--- src/rtl/lc3b_mem_pkg.sv ---
// Shared types, encodings and bounds for the LC-3b memory controller.
// Holds the state enum, the access encodings, the request payload and the byte-lane helpers.
package lc3b_mem_pkg;

    localparam int unsigned LATENCY_MIN = 3;
    localparam int unsigned LATENCY_MAX = 16;
    localparam int unsigned ADDR_W      = 16;
    localparam int unsigned DATA_W      = 16;
    localparam int unsigned SRAM_AW     = 15;
    localparam int unsigned WE_W        = 2;
    localparam int unsigned CNT_W       = 4;

    typedef enum logic [1:0] {
        IDLE   = 2'd0,
        WAIT   = 2'd1,
        ACCESS = 2'd2,
        READY  = 2'd3
    } mem_state_e;

    typedef enum logic {
        DATA_WORD = 1'b0,
        DATA_BYTE = 1'b1
    } data_size_e;

    typedef enum logic {
        READ  = 1'b0,
        WRITE = 1'b1
    } rw_e;

    typedef struct packed {
        rw_e                 rw;
        data_size_e          size;
        logic [ADDR_W-1:0]   mar;
        logic [DATA_W-1:0]   mdr;
    } mem_req_t;

    // Byte-lane enables: bit 1 = high byte (odd address), bit 0 = low byte.
    function automatic logic [WE_W-1:0] byte_we(input mem_req_t req);
        logic [WE_W-1:0] we;
        we = '0;
        if (req.rw == WRITE) begin
            if (req.size == DATA_WORD) begin
                we = 2'b11;
            end else begin
                we = req.mar[0] ? 2'b10 : 2'b01;
            end
        end
        return we;
    endfunction

    // Byte writes replicate the low MDR byte onto both lanes; the enables pick the lane.
    function automatic logic [DATA_W-1:0] write_data(input mem_req_t req);
        logic [DATA_W-1:0] wd;
        if (req.size == DATA_BYTE) begin
            wd = {req.mdr[7:0], req.mdr[7:0]};
        end else begin
            wd = req.mdr;
        end
        return wd;
    endfunction

endpackage

--- src/rtl/mem_wait_counter.sv ---
// WAIT-state countdown: loadable down-counter with a terminal flag.
// zero_c marks the cycle whose decrement brings the count to zero.
module mem_wait_counter
    import lc3b_mem_pkg::*;
(
    input  logic             clk,
    input  logic             rst,
    input  logic             load,
    input  logic [CNT_W-1:0] load_val,
    input  logic             dec,
    output logic             zero_c
);

    logic [CNT_W-1:0] count;

    always_ff @(posedge clk or posedge rst) begin
        if (rst) begin
            count <= '0;
        end else if (load) begin
            count <= load_val;
        end else if (dec && (count != '0)) begin
            count <= count - CNT_W'(1);
        end
    end

    assign zero_c = (count <= CNT_W'(1));

endmodule

--- src/rtl/mem_ctrl.sv ---
// LC-3b memory controller: captures a control-store request, waits out the configured
// latency, performs one synchronous SRAM access and strobes R when the access completes.
module mem_ctrl
    import lc3b_mem_pkg::*;
#(
    parameter int unsigned LATENCY = 5
) (
    input  logic               clk,
    input  logic               rst,
    input  logic               MIO_EN,
    input  logic               R_W,
    input  logic               DATA_SIZE,
    input  logic [ADDR_W-1:0]  MAR,
    input  logic [DATA_W-1:0]  MDR,
    output logic               R,
    output logic [DATA_W-1:0]  databus_out,
    output logic               sram_en,
    output logic [WE_W-1:0]    sram_we,
    output logic [SRAM_AW-1:0] sram_addr,
    output logic [DATA_W-1:0]  sram_wdata,
    input  logic [DATA_W-1:0]  sram_rdata
);

    localparam logic [CNT_W-1:0] WAIT_LOAD = CNT_W'(LATENCY - LATENCY_MIN);

    mem_state_e        state;
    mem_state_e        state_next;
    mem_req_t          req_q;
    mem_req_t          req_d;

    logic              cnt_load;
    logic              cnt_dec;
    logic              cnt_zero_c;

    logic              r_d;
    logic              sram_en_d;
    logic [WE_W-1:0]   sram_we_d;
    logic [DATA_W-1:0] sram_wdata_d;
    logic              rd_ready_q;
    logic              rd_ready_d;
    logic [DATA_W-1:0] rd_hold_q;

    mem_wait_counter u_wait_counter (
        .clk      (clk),
        .rst      (rst),
        .load     (cnt_load),
        .load_val (WAIT_LOAD),
        .dec      (cnt_dec),
        .zero_c   (cnt_zero_c)
    );

    // State register and request latch.
    always_ff @(posedge clk or posedge rst) begin
        if (rst) begin
            state <= IDLE;
            req_q <= '0;
        end else begin
            state <= state_next;
            req_q <= req_d;
        end
    end

    // Next state, counter control and request capture.
    always_comb begin
        state_next = state;
        cnt_load   = 1'b0;
        cnt_dec    = 1'b0;
        req_d      = req_q;
        unique case (state)
            IDLE: begin
                if (MIO_EN) begin
                    req_d      = '{rw:   rw_e'(R_W),
                                   size: data_size_e'(DATA_SIZE),
                                   mar:  MAR,
                                   mdr:  MDR};
                    cnt_load   = 1'b1;
                    state_next = (LATENCY == LATENCY_MIN) ? ACCESS : WAIT;
                end
            end
            WAIT: begin
                cnt_dec = 1'b1;
                if (cnt_zero_c) begin
                    state_next = ACCESS;
                end
            end
            ACCESS:  state_next = READY;
            READY:   state_next = IDLE;
            default: state_next = IDLE;
        endcase
    end

    // Next values of the registered outputs, decoded from the upcoming state.
    always_comb begin
        r_d          = 1'b0;
        sram_en_d    = 1'b0;
        sram_we_d    = '0;
        sram_wdata_d = sram_wdata;
        rd_ready_d   = 1'b0;
        unique case (state_next)
            ACCESS: begin
                sram_en_d    = 1'b1;
                sram_we_d    = byte_we(req_d);
                sram_wdata_d = write_data(req_d);
            end
            READY: begin
                r_d        = 1'b1;
                rd_ready_d = (req_d.rw == READ);
            end
            default: ;
        endcase
    end

    // Output registers; the read word is captured as READY ends.
    always_ff @(posedge clk or posedge rst) begin
        if (rst) begin
            R          <= 1'b0;
            sram_en    <= 1'b0;
            sram_we    <= '0;
            sram_wdata <= '0;
            rd_ready_q <= 1'b0;
            rd_hold_q  <= '0;
        end else begin
            R          <= r_d;
            sram_en    <= sram_en_d;
            sram_we    <= sram_we_d;
            sram_wdata <= sram_wdata_d;
            rd_ready_q <= rd_ready_d;
            if (rd_ready_q) begin
                rd_hold_q <= sram_rdata;
            end
        end
    end

    // SRAM read data flows straight through during a read's READY cycle.
    assign databus_out = rd_ready_q ? sram_rdata : rd_hold_q;
    assign sram_addr   = req_q.mar[ADDR_W-1:1];

endmodule

--- config.mk ---
export PLATFORM = ihp-sg13g2
export DESIGN_NAME = mem_ctrl
export DESIGN_NICKNAME = d
export VERILOG_FILES = /design/src/rtl/lc3b_mem_pkg.sv /design/src/rtl/mem_wait_counter.sv /design/src/rtl/mem_ctrl.sv
export SDC_FILE = /design/constraint.sdc
export NUM_CORES = 1
export LEC_CHECK = 0
export BUFFER_PORTS_ARGS = -buffer_cell sg13g2_buf_2
export CAP_MARGIN = 40
export CORE_MARGIN = 35
export CORE_UTILIZATION = 29
export CTS_CLUSTER_DIAMETER = 150
export DETAILED_ROUTE_END_ITERATION = 10
export PLACE_DENSITY_LB_ADDON = 0.05
export SETUP_SLACK_MARGIN = 0.05
export SLEW_MARGIN = 10
export SYNTH_ARGS = -nofsm -noshare
export SYNTH_HDL_FRONTEND = slang
export SYNTH_SLANG_ARGS = --single-unit
--- constraint.sdc ---
create_clock -name clk -period 1.5 [get_ports clk]
set_input_delay 0.075 -clock clk [delete_from_list [all_inputs] [get_ports clk]]
set_output_delay 0.075 -clock clk [all_outputs]
set_load 0.02 [all_outputs]
==> flow_summary.ini, run 1 <==
[job]
maxCapViolCount = 0

[floorplan]
n_tap_cell = 0
ios = 104
dieWidth_um = 211
fp.coreArea_mm2 = 0.0191
start_util_pct = 30.1
rows = 36
die_y_um = 211
die_area_mm2 = 0.0445

[synth]
syn_inst = 227
yosys_register_bits = 77
synth_top_area_share_pct = 65.5
ys.flop_type = dfrbpq_1
syn_area_per_cell_um2 = 25.4
syn_area_mm2 = 0.00576
syn-num-nets = 280
synth_common_cells = dfrbpq_1 (77), mux2_1 (64), buf_1 (20), o21ai_1 (15), inv_1 (14)
synth-seq-area-share_pct = 65.5
yosys.area.top_type = dfrbpq_1
yosys_warnings = 1
synth.area.top_cells = dfrbpq_1 (65%), mux2_1 (20%), buf_1 (2.5%)
yosysMostFrequentCell = dfrbpq_1
synthDistinctLibCells = 22

[placed_design]
place_hpwl_um = 10400
dp_cells = 334
pre_cts_ws_ns = 0.331
place.gp.congestion = 0.519
portBuffers = 103

[sta]
hold_viol_final = 0
finalCritPeriodShare_pct = 78.1
relSlewSlack_pct = 90.1
period_needed_ns = 1.17
tightest_slew_ns = 0.247
setup_tns_ns = 0
finalClockSkew_ns = 0.00369
max_freq_mhz = 854
setup_viol = 0
finalWorstSetupSlack_ns = 0.329
finalMaxSlewViolations = 0
drv_fanout = 1
rsz0062_at_grt = no

[setup_path]
path_max_fanout = 8
worstSetupEndpoint = databus_out[0]
crit_path_start_kind = flop
r2r_slack_ns = 0.36
crit_slowest_cell = buf_1
max_stage_delay_ns = 0.24
path_class = flop to primary output
r2r-end = sram_wdata[7]
rr_startpoint = state[0]
crit_required_ns = 1.42
rr_worst_depth = 5
endpoint_kind = primary output
crit_start = rd_ready_q
path_cells = buf_1, mux2_1, buf_2
arrival_ns = 1.10

[global_route]
grt_pass1_vias = 2600
grt_pass1_wl_um = 18800
grt_usage_pct = 3.93
antenna_found_initial = 0
overflow = 0
grt_max_degree = 17

[run_status]
violations = fanout limit
outcome = finished, violations left

[power]
p_leak_nw = 760
irDropWorstVdd_v = 0.0118
switching_share_pct = 23.7
netSwitchingPower_w = 0.00217
combPwrFrac_pct = 27.0
internal_power_w = 0.00698
p_per_area_mw_per_mm2 = 1120
p_clk_share_pct = 24.7
seqPwrFrac_pct = 48.2

[layout]
multi_input_area_mm2 = 0.00161
n_antenna_cell = 0
layout-drive-gt1-share_pct = 31.5
nets = 455
final_util_pct = 42.8
fill_cells = 1108
seqCellArea_mm2 = 0.00377
final_cells = 403
syn_to_final_growth_pct = 42.2

[clock_network]
cts_tree = built
clkLatencyLatePin_ns = 0.29
clk_pin_slew_worst_paths_ns = 0.03
h-tree-depth = 4
cts_sinks = 77
cts_root_buf = buf_8
cts_inserted_buffers = 17
clk_path_buf_depth = 2
post-cts-setup-buffers = 0

[detailed_routing]
drc = 0
wl_um = 13100
wl_per_cell_um = 32.4
routed_via_density = 5.36
drtIter0Drc = 38
ant_nets = 0
vias = 2162
firstDrtPassIters = 4

[min_path]
hold_path.class = primary input to flop
## kinds of logic after synthesis
| family | after synthesis | share of synthesized area [%] |
|---|---|---|
| flops | 77 | 65.5 |
| mux | 65 | 20.5 |
| buf+inv | 41 | 6.61 |
| simple gates | 23 | 4.06 |
| compound gates | 21 | 3.37 |
## power by group through the flow
stage / Clock [W] / Sequential, W / Combinational, W
2_1_floorplan: 0 / 0.00448 / 0.00163
3_3_place_gp: 0 / 0.00445 / 0.00251
3_5_place_dp: 0 / 0.00445 / 0.00251
4_1_cts: 0.00231 / 0.00444 / 0.00258
5_1_grt: 0.00238 / 0.00450 / 0.00274
6_report: 0.00227 / 0.00442 / 0.00248
## through the flow
| step | total power (W) | hold WS (ns) | area [um^2] |
|---|---|---|---|
| global route | 0.00963 | 0.0350 | 8190 |
| floorplan | 0.00612 | 0.204 | 5760 |
| detailed placement | 0.00695 | 0.265 | 6630 |
| CTS | 0.00933 | 0.0106 | 8190 |
| finish | 0.00916 | 0.0266 | 8190 |
| global placement | 0.00695 | 0.264 | 6630 |
## per-layer routing
| metal | vias up | track usage, % | wire, um |
|---|---|---|---|
| Metal1 | 1188 | - | - |
| Metal2 | 971 | 8.36 | 6450 |
| Metal3 | 3 | 7.41 | 6590 |
| Metal4 | 0 | 0 | 10 |
| Metal5 | - | 0 | 0 |
## placed cells by master (no fill, tap or decap), drive strengths merged
master	Yosys	routed
nand4	9	9
mux2	65	65
buf	26	150
nand2b	3	3
dlygate4sd3	0	49
nor4	1	1
nor2b	1	1
and2	1	1
dfrbpq	77	77
nor3	5	5
a21oi	5	5
a21o	1	1
nand3	1	1
nand2	1	1
nor2	1	1
inv	15	18
o21ai	15	15
## worst min-delay path by stage
stage | from | end | slack (ns) | cells after the start
floorplan | MAR[11] | sram_addr[10] | 0.20 | 1
global placement | MAR[4] | sram_addr[3] | 0.26 | 2
detailed placement | MAR[14] | sram_addr[13] | 0.26 | 2
CTS | MAR[0] | req_q[16] | 0.01 | 3
global route | MAR[0] | req_q[16] | 0.03 | 3
finish | MAR[0] | req_q[16] | 0.03 | 3
## area by class of cell
class,instances,share of cell area (%)
Sequential cell,77,46.0
Timing Repair Buffer,182,23.9
Clock inverter,3,0.199
Multi-Input combinational cell,109,19.6
Inverter,15,1.09
Clock buffer,17,9.15
## critical path, delay by kind of cell, from the launching register on
family | cells | cell delay, ns
buffers and inverters | 2 | 0.35
multiplexers | 1 | 0.22
flip-flops | 1 | 0.23
## registers in the layout, indices dropped and copies added (netlist names)
name	cells
R	1
rd_hold_q	16
rd_ready_q	1
req_q	19
sram_addr	15
sram_en	1
sram_wdata	16
sram_we	2
state	2
u_wait_counter.count	4
## what timing repair did
item                                   CTS  global route
gates resized for setup                  0             0
hold buffers                            49             0
endpoints found under the hold margin   49             0
setup endpoints to repair                0             0
Power figures use the tool's default switching activity.
==> run 2: changes to the inputs <==
- clock period: 1.5 -> 1 ns (I/O delays scaled with it)
==> flow_summary.ini, run 2 (synthesized netlist as in run 1, its figures left out) <==
[setup_path]
endpoint_kind = primary output
crit_start = rd_ready_q
r2r-end = sram_wdata[3]
rr_startpoint = state[1]
path_max_fanout = 3
crit_path_start_kind = flop
arrival_ns = 0.89
worstSetupEndpoint = databus_out[12]
path_class = flop to primary output
rr_worst_depth = 5
crit_required_ns = 0.95
r2r_slack_ns = 0.07

[floorplan]
rows = 36
die_y_um = 211
dieWidth_um = 211
n_tap_cell = 0
die_area_mm2 = 0.0445
fp.coreArea_mm2 = 0.0191
ios = 104
start_util_pct = 30.1

[placed_design]
dp_cells = 344
portBuffers = 103
place_hpwl_um = 10400
place.gp.congestion = 0.523
pre_cts_ws_ns = 0.000211

[global_route]
grt_max_degree = 17
grt_pass1_vias = 2620
grt_usage_pct = 4.02
overflow = 0
antenna_found_initial = 0
grt_pass1_wl_um = 19400

[run_status]
outcome = finished, violations left
violations = fanout limit

[sta]
relSlewSlack_pct = 91.2
hold_viol_final = 0
setup_tns_ns = 0
setup_viol = 0
rsz0062_at_grt = yes
finalMaxSlewViolations = 0
drv_fanout = 1
finalClockSkew_ns = 0.00410
finalWorstSetupSlack_ns = 0.0586
max_freq_mhz = 1060
finalCritPeriodShare_pct = 94.1
period_needed_ns = 0.941
tightest_slew_ns = 0.221

[clock_network]
clkLatencyLatePin_ns = 0.29
cts_root_buf = buf_8
clk_path_buf_depth = 2
h-tree-depth = 4
cts_sinks = 77
cts_inserted_buffers = 17
clk_pin_slew_worst_paths_ns = 0.03
cts_tree = built

[layout]
largest_reg_flops = 19
top_regs = req_q (19), rd_hold_q (16), sram_wdata (16)
final_util_pct = 45.8
top_register = req_q
syn_to_final_growth_pct = 52.1
nets = 479
layout_common_cells = buf_2 (97), dfrbpq_1 (73), mux2_1 (64), buf_1 (42), dlygate4sd3_1 (39)
final_common_cell = buf_2
n_antenna_cell = 0
final_cells = 427
layout-drive-gt1-share_pct = 37.0

[power]
p_per_area_mw_per_mm2 = 1700
p_leak_nw = 734
irDropWorstVdd_v = 0.0133

[detailed_routing]
firstDrtPassIters = 4
wl_um = 13300
vias = 2223
wl_per_cell_um = 31.2
drc = 0
drtIter0Drc = 53
routed_via_density = 5.21
ant_nets = 0

[job]
maxCapViolCount = 0

[min_path]
hold_path.class = primary input to flop
[run 2: cell count changes in the layout (fill, tap and decap cells not counted), sizes merged]
cell,before,now
dlygate4sd3,49,39
buf,150,184
[run 2: power by group]
group | switching [W] | internal (W)
clock | 0.00100 | 0.00240
sequential | 0.000414 | 0.00620
combinational | 0.00209 | 0.00281
[run 2: worst min-delay path by stage]
stage / start / endpoint / slack (ns) / depth (start not counted)
after floorplan: MAR[11] / sram_addr[10] / 0.18 / 1
after global placement: MAR[14] / sram_addr[13] / 0.24 / 2
after detailed placement: MDR[15] / req_q[15] / 0.24 / 2
after CTS: sram_rdata[0] / rd_hold_q[0] / -0.04 / 2
after global routing: sram_rdata[15] / rd_hold_q[15] / 0.02 / 3
final: sram_rdata[15] / rd_hold_q[15] / 0.05 / 3
[run 2: area by class of cell]
class / instances / area (um^2)
fill: 1089 / 10400
sequential: 77 / 3780
timing repair buffer: 206 / 2480
multi-input combinational: 109 / 1650
clock buffer: 17 / 749
inverter: 15 / 88.9
clock inverter: 3 / 16.3
[run 2: layer usage]
metal,part of all wire [%],routed length [um],vias to the layer above,GRT usage (%)
Metal1,-,-,1235,-
Metal2,50,6690,980,8.82
Metal3,50,6610,8,7.38
Metal4,0.16,21,0,0
Metal5,0,0,-,0
[run 2: critical path: stages, from the launching register on]
cell	delay, ns
dfrbpq_2	0.22
buf_1	0.09
mux2_1	0.20
buf_8	0.10
[run 2: what timing repair did]
action                                 4_1_cts  5_1_grt
setup endpoints to repair                   43       44
gates resized for setup                     21       16
hold buffers                                38        1
pin swaps                                    0        4
endpoints found under the hold margin       39        1
setup buffers                               15        9
[run 2: per-stage QoR]
step	cell area (um^2)	hold WS (ns)	total power (W)
2_1_floorplan	5760	0.179	0.00917
3_3_place_gp	6850	0.239	0.0107
3_5_place_dp	6850	0.240	0.0107
4_1_cts	8550	-0.0362	0.0148
5_1_grt	8770	0.0240	0.0157
6_report	8770	0.0544	0.0149
==> run 3: changes to the inputs <==
- CORE_UTILIZATION: 29 -> 46
==> flow_summary.ini, run 3 (synthesized netlist as in run 1, its figures left out) <==
[clock_network]
cts_sinks = 77
h-tree-depth = 4
cts_root_buf = buf_4
clkLatencyLatePin_ns = 0.33
cts_inserted_buffers = 17
clk_path_buf_depth = 2
cts_tree = built
clk_pin_slew_worst_paths_ns = 0.03

[sta]
finalClockSkew_ns = 0.00283
finalCritPeriodShare_pct = 100
setup_viol = 1
max_freq_mhz = 1000
relSlewSlack_pct = 91.6
tightest_slew_ns = 0.210
finalWorstSetupSlack_ns = -0.000251
drv_fanout = 1
hold_slack_ns = 0.0185
rsz0062_at_grt = yes
finalMaxSlewViolations = 0
period_needed_ns = 1.00
hold_viol_final = 0

[global_route]
grt_usage_pct = 5.09
grt_max_degree = 17
grt_pass1_vias = 2455
overflow = 0
grt_pass1_wl_um = 18200
antenna_found_initial = 0

[detailed_routing]
drc = 0
drtIter0Drc = 49
firstDrtPassIters = 4
routed_via_density = 5.22
ant_nets = 0
vias = 2251
wl_per_cell_um = 29.5
wl_um = 12700

[layout]
top_regs = req_q (19), rd_hold_q (16), sram_wdata (16)
n_antenna_cell = 0
layout-drive-gt1-share_pct = 36.2
nets = 483
syn_to_final_growth_pct = 45.7
final_util_pct = 70.9
fill_cells = 497
top_register = req_q
largest_reg_flops = 19
layout_common_cells = buf_2 (101), dfrbpq_1 (72), mux2_1 (63), dlygate4sd3_1 (46), buf_1 (38)
final_common_cell = buf_2

[min_path]
hold_path.class = primary input to flop

[placed_design]
portBuffers = 103
place.gp.congestion = 0.540
place_hpwl_um = 9690

[floorplan]
ios = 104
fp.coreArea_mm2 = 0.0118
rows = 28
dieWidth_um = 182
die_area_mm2 = 0.0331
n_tap_cell = 0
die_y_um = 182
start_util_pct = 48.7

[power]
p_per_area_mw_per_mm2 = 1580
p_leak_nw = 300
irDropWorstVdd_v = 0.0166

[setup_path]
path_class = flop to primary output
path_max_fanout = 5
crit_required_ns = 0.95
cpLargestDelayFamily = flip-flops
cp.buffers_inverters = 2
path_common_cell = buf_2
path_cells = buf_2, mux2_1, buf_2
endpoint_kind = primary output
max_stage_delay_ns = 0.23
arrival_ns = 0.95
crit_path_start_kind = flop
crit_slowest_cell = dfrbpq_2

[run_status]
violations = fanout limit, setup timing
outcome = finished, violations left

[job]
maxCapViolCount = 0
-- run 3: cell count changes in the layout (fill, tap and decap cells not counted), moves of 4 or more --
cell and change:
buf_4 +5, dlygate4sd3_1 +7, buf_2 +4, buf_1 -4
buf_16 -16, buf_8 +8
-- run 3: per-stage QoR --
| step | std cells | worst slack [ns] | TNS, ns | total power, W | area (um^2) |
|---|---|---|---|---|---|
| after floorplan | 227 | 0.0725 | 0 | 0.00917 | 5760 |
| after global placement | 339 | 0.0625 | 0 | 0.0105 | 6770 |
| after detailed placement | 339 | 0.0305 | 0 | 0.0105 | 6770 |
| after CTS | 412 | -0.0145 | -0.0503 | 0.0130 | 8110 |
| after global routing | 431 | -0.0753 | -0.843 | 0.0140 | 8390 |
| final | 431 | -0.000251 | -0.000251 | 0.0133 | 8390 |
-- run 3: repair_timing --
| action | in CTS | in global routing |
|---|---|---|
| endpoints found under the hold margin | 55 | 2 |
| hold buffers | 44 | 2 |
| setup buffers | 9 | 17 |
| gates resized for setup | 17 | 17 |
| setup endpoints to repair | 26 | 49 |
| pin swaps | 0 | 2 |
-- run 3: layout make-up --
class	count	area, um^2	area share (%)
Clock buffer	17	392	4.67
Clock inverter	3	16.3	0.195
Inverter	15	88.9	1.06
Multi-Input combinational cell	109	1620	19.3
Sequential cell	77	3780	45.0
Timing Repair Buffer	210	2500	29.7
-- run 3: power by group --
group | internal, W | switching (W)
Clock | 0.00121 | 0.000753
Sequential | 0.00620 | 0.000431
Combinational | 0.00264 | 0.00205
-- run 3: worst reg2reg max path, stage delays in order, from the launching register on --
cell,delay (ns)
dfrbpq_2,0.19
inv_1,0.05
and2_2,0.17
buf_8,0.11
mux2_1,0.16
mux2_1,0.13
-- run 3: path summary, 6_finish.rpt --
check	from	end	slack [ns]	depth (start not counted)
worst max-delay path	rd_ready_q	databus_out[11]	-0.0003	3
worst min-delay path	sram_rdata[8]	rd_hold_q[8]	0.02	3
worst max register to register	state[0]	sram_wdata[4]	0.07	5
worst min register to register	req_q[33]	rd_ready_q	0.30	1
max in group asynchronous	rst	req_q[1]	0.26	5
min in group asynchronous	rst	sram_addr[6]	0.38	3
-- run 3: layer usage --
metal | vias to the layer above | GRT usage, % | wire [um] | part of all wire (%)
Metal2 | 991 | 12.1 | 6810 | 54
Metal1 | 1247 | - | - | -
Metal5 | - | 0 | 0 | 0
Metal4 | 0 | 0 | 47 | 0.37
Metal3 | 13 | 8.56 | 5850 | 46
